$ cat src/rtl/risc_v_pkg.sv
// Shared RISC-V opcode constants, hazard FSM state encoding and register-usage decode.
// Pure definitions: no latency, no flow control.
package risc_v_pkg;

    localparam logic [6:0] OPC_LOAD   = 7'b0000011;
    localparam logic [6:0] OPC_STORE  = 7'b0100011;
    localparam logic [6:0] OPC_BRANCH = 7'b1100011;
    localparam logic [6:0] OPC_JALR   = 7'b1100111;
    localparam logic [6:0] OPC_OP     = 7'b0110011;
    localparam logic [6:0] OPC_OP_IMM = 7'b0010011;

    typedef enum logic [1:0] {
        HZ_RUN   = 2'd0,
        HZ_STALL = 2'd1
    } hz_state_t;

    function automatic logic uses_rs1(input logic [6:0] opc);
        case (opc)
            OPC_OP, OPC_OP_IMM, OPC_LOAD, OPC_STORE, OPC_BRANCH, OPC_JALR: return 1'b1;
            default: return 1'b0;
        endcase
    endfunction

    function automatic logic uses_rs2(input logic [6:0] opc);
        case (opc)
            OPC_OP, OPC_STORE, OPC_BRANCH: return 1'b1;
            default: return 1'b0;
        endcase
    endfunction

endpackage

$ cat src/rtl/hazard_detect.sv
// Load-use hazard detection between the ID instruction and the load held in ID/EX.
// Purely combinational, zero latency, no backpressure.
module hazard_detect
    import risc_v_pkg::*;
#(
    parameter int REG_ADDR_WIDTH = 5
) (
    input  logic [6:0]                IF_ID_inst_opcode,
    input  logic [REG_ADDR_WIDTH-1:0] IF_ID_rs1,
    input  logic [REG_ADDR_WIDTH-1:0] IF_ID_rs2,
    input  logic [6:0]                ID_EX_inst_opcode,
    input  logic [REG_ADDR_WIDTH-1:0] ID_EX_rd,
    input  logic                      ID_EX_reg_write_en,
    output logic                      load_use
);

    logic rs1_hit;
    logic rs2_hit;

    assign rs1_hit = uses_rs1(IF_ID_inst_opcode) && (IF_ID_rs1 == ID_EX_rd);
    assign rs2_hit = uses_rs2(IF_ID_inst_opcode) && (IF_ID_rs2 == ID_EX_rd);

    // Write enable gates out bubbles, which still carry the load opcode through ID/EX.
    assign load_use = (ID_EX_inst_opcode == OPC_LOAD) && ID_EX_reg_write_en
                   && (ID_EX_rd != '0) && (rs1_hit || rs2_hit);

endmodule

$ cat src/rtl/hazard_ctrl.sv
// ID-stage hazard control: load-use stalls (LOAD_STALL_CYCLES bubbles) and branch flushes.
// Outputs are combinational from state and inputs; state and saturating perf counters update on clk.
module hazard_ctrl
    import risc_v_pkg::*;
#(
    parameter int REG_ADDR_WIDTH    = 5,
    parameter int LOAD_STALL_CYCLES = 1,
    parameter int CNT_WIDTH         = 16
) (
    input  logic                      clk,
    input  logic                      reset_n,
    input  logic [6:0]                IF_ID_inst_opcode,
    input  logic [REG_ADDR_WIDTH-1:0] IF_ID_rs1,
    input  logic [REG_ADDR_WIDTH-1:0] IF_ID_rs2,
    input  logic [6:0]                ID_EX_inst_opcode,
    input  logic [REG_ADDR_WIDTH-1:0] ID_EX_rd,
    input  logic                      ID_EX_reg_write_en,
    input  logic                      ex_branch_taken,
    output logic                      pc_write_en,
    output logic                      if_id_write_en,
    output logic                      if_id_flush,
    output logic                      ctr_sel,
    output logic [1:0]                hz_state,
    output logic [CNT_WIDTH-1:0]      stall_count,
    output logic [CNT_WIDTH-1:0]      flush_count
);

    localparam logic [3:0] STALL_RELOAD = 4'(LOAD_STALL_CYCLES - 1);

    hz_state_t  state;
    logic [3:0] stall_left;
    logic       load_use;

    hazard_detect #(.REG_ADDR_WIDTH(REG_ADDR_WIDTH)) u_detect (
        .IF_ID_inst_opcode  (IF_ID_inst_opcode),
        .IF_ID_rs1          (IF_ID_rs1),
        .IF_ID_rs2          (IF_ID_rs2),
        .ID_EX_inst_opcode  (ID_EX_inst_opcode),
        .ID_EX_rd           (ID_EX_rd),
        .ID_EX_reg_write_en (ID_EX_reg_write_en),
        .load_use           (load_use)
    );

    assign hz_state = state;

    always_comb begin
        pc_write_en    = 1'b1;
        if_id_write_en = 1'b1;
        if_id_flush    = 1'b0;
        ctr_sel        = 1'b1;
        if (ex_branch_taken) begin
            if_id_flush = 1'b1;
            ctr_sel     = 1'b0;
        end else if (state == HZ_STALL || load_use) begin
            pc_write_en    = 1'b0;
            if_id_write_en = 1'b0;
            ctr_sel        = 1'b0;
        end
    end

    always_ff @(posedge clk or negedge reset_n) begin
        if (!reset_n) begin
            state       <= HZ_RUN;
            stall_left  <= '0;
            stall_count <= '0;
            flush_count <= '0;
        end else if (ex_branch_taken) begin
            // A redirect squashes any stall still in progress.
            state      <= HZ_RUN;
            stall_left <= '0;
            if (flush_count != '1) flush_count <= flush_count + 1'b1;
        end else if (state == HZ_STALL) begin
            if (stall_count != '1) stall_count <= stall_count + 1'b1;
            stall_left <= stall_left - 4'd1;
            if (stall_left == 4'd1) state <= HZ_RUN;
        end else if (load_use) begin
            if (stall_count != '1) stall_count <= stall_count + 1'b1;
            if (LOAD_STALL_CYCLES > 1) begin
                state      <= HZ_STALL;
                stall_left <= STALL_RELOAD;
            end
        end
    end

endmodule

$ cat config.mk
export PLATFORM = ihp-sg13g2
export DESIGN_NAME = hazard_ctrl
export DESIGN_NICKNAME = d
export VERILOG_FILES = /design/src/rtl/risc_v_pkg.sv /design/src/rtl/hazard_detect.sv /design/src/rtl/hazard_ctrl.sv
export SDC_FILE = /design/constraint.sdc
export NUM_CORES = 1
export LEC_CHECK = 0
export ABC_AREA = 0
export BUFFER_PORTS_ARGS = -buffer_cell sg13g2_buf_2
export CAP_MARGIN = 10
export CORE_ASPECT_RATIO = 1.2
export CORE_MARGIN = 25
export CORE_UTILIZATION = 50
export CTS_BUF_LIST = sg13g2_buf_4
export DETAILED_ROUTE_END_ITERATION = 6
export HOLD_SLACK_MARGIN = 0.02
export PLACE_DENSITY = 0.87
export SLEW_MARGIN = 30
export SYNTH_ARGS = -nofsm -noshare
export SYNTH_HDL_FRONTEND = slang
export SYNTH_HIERARCHICAL = 1
export SYNTH_SLANG_ARGS = --single-unit
$ cat constraint.sdc
create_clock -name clk -period 1.8 [get_ports clk]
set_input_delay 0 -clock clk [delete_from_list [all_inputs] [get_ports clk]]
set_output_delay 0 -clock clk [all_outputs]
set_load 0.005 [all_outputs]
# ---- Yosys cells after proc, flatten, opt, wreduce, memory -nomap -nowiden
# Index checks and enable logic that the tools add are counted.
dict set report word_totals {
  inputBits 33
  register_bits 38
  elab_cells 51
  mem_count 0
  ram_bits 0
  out_inout_bits 38
  latch_bits 0
  mem_bits_ro 0
}
dict set report classes {
  bitwise 1
  add_sub_neg 3
  reduce_logical 16
  mux 14
  multipliers 0
  magnitude_cmp 0
  div_mod_pow 0
  shift 0
  n_eq_ne 13
}
# op n
set op_table {}
lappend op_table {{16-bit 2-to-1 mux} 3}
lappend op_table {{16-bit by 1-bit adder with 16-bit output (second input constant)} 2}
lappend op_table {{16-bit != test (second input constant)} 2}
lappend op_table {{7-bit by 2-bit == test with 1-bit output (second input constant)} 2}
lappend op_table {{7-bit by 6-bit == test with 1-bit output (second input constant)} 2}
lappend op_table {{7-bit == test (second input constant)} 2}
lappend op_table {{5-bit == test} 2}
lappend op_table {{4-bit 2-to-1 mux} 2}
lappend op_table {{7-bit by 5-bit == test with 1-bit output (second input constant)} 1}
lappend op_table {{1-bit 2-to-1 mux} 6}
lappend op_table {{2-bit 2-to-1 mux} 3}
lappend op_table {{2-bit AND reduction} 3}
lappend op_table {{2-bit nonzero test} 3}
lappend op_table {{6-bit OR reduction} 1}
lappend op_table {{1-bit logical AND} 5}
lappend op_table {{5-bit nonzero test} 1}
lappend op_table {{4-bit by 1-bit == test with 1-bit output (second input constant)} 1}
lappend op_table {{4-bit by 1-bit subtractor with 4-bit output (second input constant)} 1}
lappend op_table {{3-bit OR reduction} 1}
lappend op_table {{2-bit by 1-bit == test with 1-bit output (second input constant)} 1}
lappend op_table {{1-bit logical OR} 2}
lappend op_table {{1-bit NOT} 1}

# ---- Longest topological paths before layout
dict set report logic_depth {
  ltp_word 9
  depth_mapped 8
  mapped_depth_nobuf 8
}

# ---- Modules after synthesis
# Netlist, hierarchy kept.
# mod area_each_um2 n_inst cells_per_inst seq_area_each_um2
set modules_own_cells {}
lappend modules_own_cells {hazard_ctrl 2761.5 1 159 1567.6}
lappend modules_own_cells {hazard_detect 304.8 1 26 0.0}

# ---- Least setup slack after synthesis
# Ideal clock, no wire load.
dict set report synth_path {
  kind {input -> register}
  startpoint {in ID_EX_rd[0]}
  endpoint {reg stall_count[14]}
  t_required_ns 1.681
  setup_ns 0.119
  path_slack_ns 0.434
  arrival_time_ns 1.248
  path_buffers 0
  stages 8
  cell_sequence {xor2_1 > nor4_2 > nand4_1 > a21oi_1 > nand3b_1 > nor3_2 > nand4_1 > mux2_1}
}
dict set report synth_between {
  elab_chain_len 6
  word_cells_on_any_way 10
  cone_classes {eq/ne (2); reduce/logical (8)}
}
# item line_no
set synth_rtl {}
lappend synth_rtl {{start: declaration} hazard_ctrl.sv:16} ;# input logic [REG_ADDR_WIDTH-1:0] ID_EX_rd,
lappend synth_rtl {{5-bit == test, on equally long branches} {hazard_detect.sv:20, hazard_detect.sv:21}}
lappend synth_rtl {{1-bit logical AND, on equally long branches} {hazard_detect.sv:20, hazard_detect.sv:21}}
lappend synth_rtl {{1-bit logical OR} hazard_detect.sv:25} ;# && (ID_EX_rd != '0) && (rs1_hit || rs2_hit);
lappend synth_rtl {{1-bit logical AND (*)} hazard_detect.sv:25}
lappend synth_rtl {{via load_use} hazard_ctrl.sv:32} ;# logic load_use;
lappend synth_rtl {{2-bit nonzero test (no line) (*)} -}
lappend synth_rtl {{2-bit AND reduction (no line) (*)} -}
lappend synth_rtl {{end signal: assignment} hazard_ctrl.sv:73} ;# if (stall_count != '1) stall_count <= stall_count + 1'b1;
lappend synth_rtl {{end signal: assignment} hazard_ctrl.sv:77} ;# if (stall_count != '1) stall_count <= stall_count + 1'b1;
lappend synth_rtl {{end: declaration} hazard_ctrl.sv:24} ;# output logic [CNT_WIDTH-1:0] stall_count,
# Mark *: on every way through the listed nets, which the timed path passes. The rest lies on a longest branch.
# A chain may end at the register's enable or synchronous reset.

# ---- Final worst setup path
dict set report layout_path {
  startpoint {in ID_EX_rd[0]}
  endpoint {reg stall_count[12]}
}
# The elaborated chain is that of the path after synthesis.

==> flow_results.xml <==
<?xml version="1.0" encoding="UTF-8"?>
<metrics>
  <group name="clocking">
    <metric name="htree_num_levels" unit="">3</metric>
    <metric name="cts-resized-gates" unit="">0</metric>
    <metric name="clkLatencyLatePin" unit="ns">0.22</metric>
    <metric name="cts.reportedPaths.clkPinSlew" unit="ns">0.04</metric>
    <metric name="cts_buf_count" unit="">9</metric>
    <metric name="numClockSinks" unit="">32</metric>
    <metric name="clock_tree_from_tritoncts" unit="">done</metric>
    <metric name="post-cts-setup-buffers" unit="">0</metric>
    <metric name="cts-hold-fix-buffers" unit="">1</metric>
    <metric name="clk_root_buffer_cell" unit="">buf_4</metric>
    <metric name="clock_path_buffers" unit="">2</metric>
  </group>
  <group name="critical_path">
    <metric name="timing.critical_path.required" unit="ns">1.90</metric>
    <metric name="setup.worst_path.end_class" unit="">flop</metric>
    <metric name="critical_path_class" unit="">in2reg</metric>
    <metric name="critPathSlowestCell" unit="">nor3_2</metric>
    <metric name="arrival" unit="ns">1.52</metric>
    <metric name="cp_cell_sequence" unit="">buf_2, xor2_1, nor4_2, nand4_1, a21oi_1, nand3b_1, nor3_2, buf_1, nand3_1, mux2_1</metric>
    <metric name="crit_path_max_fanout" unit="">8</metric>
    <metric name="worst_path_largest_cell_delay" unit="ns">0.28</metric>
    <metric name="worst_setup_path_start_kind" unit="">input port</metric>
  </group>
  <group name="final_layout">
    <metric name="layoutNonFillerInstCount" unit="">266</metric>
    <metric name="finalInstanceArea" unit="sq mm">0.003852</metric>
    <metric name="drive_above_1_share" unit="%">30.45</metric>
    <metric name="layout.filler_cells" unit="">299</metric>
    <metric name="syn2layout_area_growth" unit="%">25.62</metric>
    <metric name="n_antenna_cell" unit="">0</metric>
    <metric name="final_net_count" unit="">301</metric>
  </group>
  <group name="die">
    <metric name="io_pins" unit="">71</metric>
    <metric name="std_cell_rows" unit="">22</metric>
    <metric name="floorplan.die.width" unit="um">121.5</metric>
    <metric name="well_tap_count" unit="">0</metric>
    <metric name="floorplan.initialDensity" unit="%">51.90</metric>
    <metric name="fp.dieArea" unit="sq mm">0.01650</metric>
    <metric name="floorplan.core_area" unit="sq mm">0.005908</metric>
    <metric name="die_h" unit="um">135.8</metric>
  </group>
  <group name="logic_synthesis">
    <metric name="synth_sequential_area_ratio" unit="%">51.12</metric>
    <metric name="yosys_warnings" unit="">4</metric>
    <metric name="post-synth-top-area-fraction" unit="%">51.12</metric>
    <metric name="synthesis.instances" unit="">185</metric>
    <metric name="syn_avg_cell_area" unit="sq um">16.57</metric>
    <metric name="synth_top_area_cell" unit="">dfrbpq_1</metric>
    <metric name="synthesis.area" unit="sq mm">0.003066</metric>
    <metric name="yosysUniqueCellTypes" unit="">25</metric>
    <metric name="synth_area_leaders" unit="">dfrbpq_1 (51%), a21oi_1 (6.2%), nor2_1 (4.7%)</metric>
    <metric name="synth-seq-cells" unit="">32</metric>
  </group>
  <group name="timing">
    <metric name="setup_violations" unit="">0</metric>
    <metric name="final_min_period_over_clock_period" unit="%">78.72</metric>
    <metric name="layout_min_cycle_time" unit="ns">1.417</metric>
    <metric name="final-max-slew-violation-count" unit="">0</metric>
    <metric name="slew_headroom" unit="%">86.18</metric>
    <metric name="final_hold_viol_count" unit="">0</metric>
    <metric name="max_fanout_violation_count" unit="">0</metric>
    <metric name="timing.setup.tns" unit="ns">0</metric>
    <metric name="max_clock_freq" unit="GHz">0.7058</metric>
    <metric name="clock-skew-final" unit="ns">0.003095</metric>
    <metric name="holdWs" unit="ns">0.1194</metric>
    <metric name="worst_slew_pin_slew" unit="ns">0.3466</metric>
    <metric name="rsz0062_at_grt" unit="">false</metric>
  </group>
  <group name="global_routing">
    <metric name="global_route.usage.metal4" unit="%">0</metric>
    <metric name="global_route_overflow" unit="">0</metric>
    <metric name="global_route_wire_length_before_repair" unit="um">9792</metric>
    <metric name="global_route.usage.metal3" unit="%">6.952</metric>
    <metric name="globalRoute.busiestLayer" unit="">Metal2</metric>
    <metric name="grt_antenna_before_repair" unit="">0</metric>
    <metric name="global_route.usage.metal2" unit="%">16.88</metric>
    <metric name="grt_max_degree" unit="">9</metric>
    <metric name="grt_pass1_vias" unit="">1461</metric>
    <metric name="total_routing_resource_utilization_after_global_routing" unit="%">5.653</metric>
  </group>
  <group name="power_and_ir_drop">
    <metric name="power.leakage" unit="nW">149.4</metric>
    <metric name="power_per_cell_area" unit="mW/mm^2">431.6</metric>
    <metric name="total_power" unit="W">0.001662</metric>
    <metric name="vdd_drop_max" unit="uV">2854</metric>
  </group>
  <group name="place">
    <metric name="buffer_ports.inserted" unit="">68</metric>
    <metric name="gpl.final_weighted_congestion" unit="">0.4817</metric>
    <metric name="placed_area" unit="sq mm">0.003705</metric>
    <metric name="dp_hpwl" unit="um">5664</metric>
    <metric name="place.detailed.instances" unit="">256</metric>
  </group>
  <group name="routing">
    <metric name="drt_wl_total" unit="um">6787</metric>
    <metric name="route.vias.total" unit="">1543</metric>
    <metric name="avgRoutedWirePerCell" unit="um">25.52</metric>
    <metric name="dr.pass1.iters" unit="">4</metric>
    <metric name="postRouteAntennaNets" unit="">0</metric>
    <metric name="drt-vias-per-instance" unit="">5.801</metric>
    <metric name="post-route-drc-count" unit="">0</metric>
    <metric name="detailedRoute.firstIterationViolations" unit="">141</metric>
  </group>
  <group name="hold_path">
    <metric name="hold_path_class" unit="">in2reg</metric>
  </group>
  <group name="flow_run">
    <metric name="cap_violations" unit="">0</metric>
  </group>
  <group name="run_status">
    <metric name="result_of_the_run" unit="">finished clean</metric>
  </group>
</metrics>
-- registers in the layout (all words and copies together) (netlist names) --
name	count
flush_count	16
stall_count	16
-- routing by layer --
| metal | part of all wire (%) | wire length (um) |
|---|---|---|
| Metal5 | 0 | 0 |
| Metal4 | 3.2 | 218 |
| Metal3 | 36 | 2430 |
| Metal2 | 61 | 4139 |
-- layout make-up --
cell class | count | area (sq um) | area share, %
tie cells | 2 | 14.52 | 0.3768
clock buffers | 9 | 130.6 | 3.391
inverters | 15 | 81.65 | 2.120
flip-flops and latches | 32 | 1568 | 40.70
multi-input cells | 133 | 1381 | 35.85
repair buffers | 75 | 676.8 | 17.57
-- power breakdown --
| part | total [W] | internal [W] | switching, W |
|---|---|---|---|
| registers | 0.00111 | 0.00106 | 0.0000547 |
| logic | 0.000210 | 0.000105 | 0.000104 |
| clock network | 0.000341 | 0.000182 | 0.000159 |
-- cells in the final DEF, fill, tap and decap left out, drive strengths merged --
master,instances
dlygate4sd3,1
or3,1
xnor2,7
and3,1
nor2b,3
and2,7
nand2,12
nor3,6
nor2,20
nand2b,1
nand3b,1
buf,83
nor4,9
tielo,2
a21oi,21
nand3,10
dfrbpq,32
mux2,6
nand4,12
o21ai,5
inv,15
xor2,9
and4,2
-- path summary, 6_finish.rpt --
| path | from | endpoint | slack (ns) | cells after the start |
|---|---|---|---|---|
| worst max-delay path | ID_EX_rd[0] | stall_count[12]$_DFFE_PN0P_ | 0.38 | 10 |
| worst min-delay path | ex_branch_taken | flush_count[0]$_DFFE_PN0P_ | 0.12 | 4 |
| worst max register to register | flush_count[4]$_DFFE_PN0P_ | flush_count[1]$_DFFE_PN0P_ | 0.50 | 4 |
| worst min register to register | stall_count[10]$_DFFE_PN0P_ | stall_count[10]$_DFFE_PN0P_ | 0.31 | 1 |
| max in group asynchronous | reset_n | flush_count[2]$_DFFE_PN0P_ | 0.97 | 4 |
| min in group asynchronous | reset_n | stall_count[8]$_DFFE_PN0P_ | 0.35 | 2 |
-- per-stage QoR --
step	utilization [%]	setup WS, ns
after floorplan	-	0.4335
after global placement	62.71	0.2588
after detailed placement	62.71	0.1978
after CTS	65.20	0.4196
after global routing	65.20	0.1984
final	65.20	0.3831
-- synth_stat cells (all sizes together) --
library cell  count
dfrbpq           32
a21oi            21
nor2             20
inv              15
nand2            12
nand4            12
nand3            10
nor4              9
xor2              9
and2              7
xnor2             7
mux2              6
nor3              6
o21ai             5
buf               4
nor2b             3
and4              2
and3              1
nand2b            1
nand3b            1
or3               1
tielo             1
-- cells by family after synthesis --
logic type | count (synthesis) | synth area share (%)
xor+xnor | 16 | 7.574
other cells | 1 | 0.2367
simple gates | 85 | 26.21
flops | 32 | 51.12
buf+inv | 19 | 3.609
mux | 6 | 3.550
compound gates | 26 | 7.692
-- critical path: cells and delay by family --
kind                   cells  cell delay, ns
buffers and inverters      2            0.22
AND/OR/NAND/NOR            5            0.89
AO/OA/AOI/OAI              1            0.14
multiplexers               1            0.14
XOR/XNOR                   1            0.11
Power figures use the tool's default switching activity.
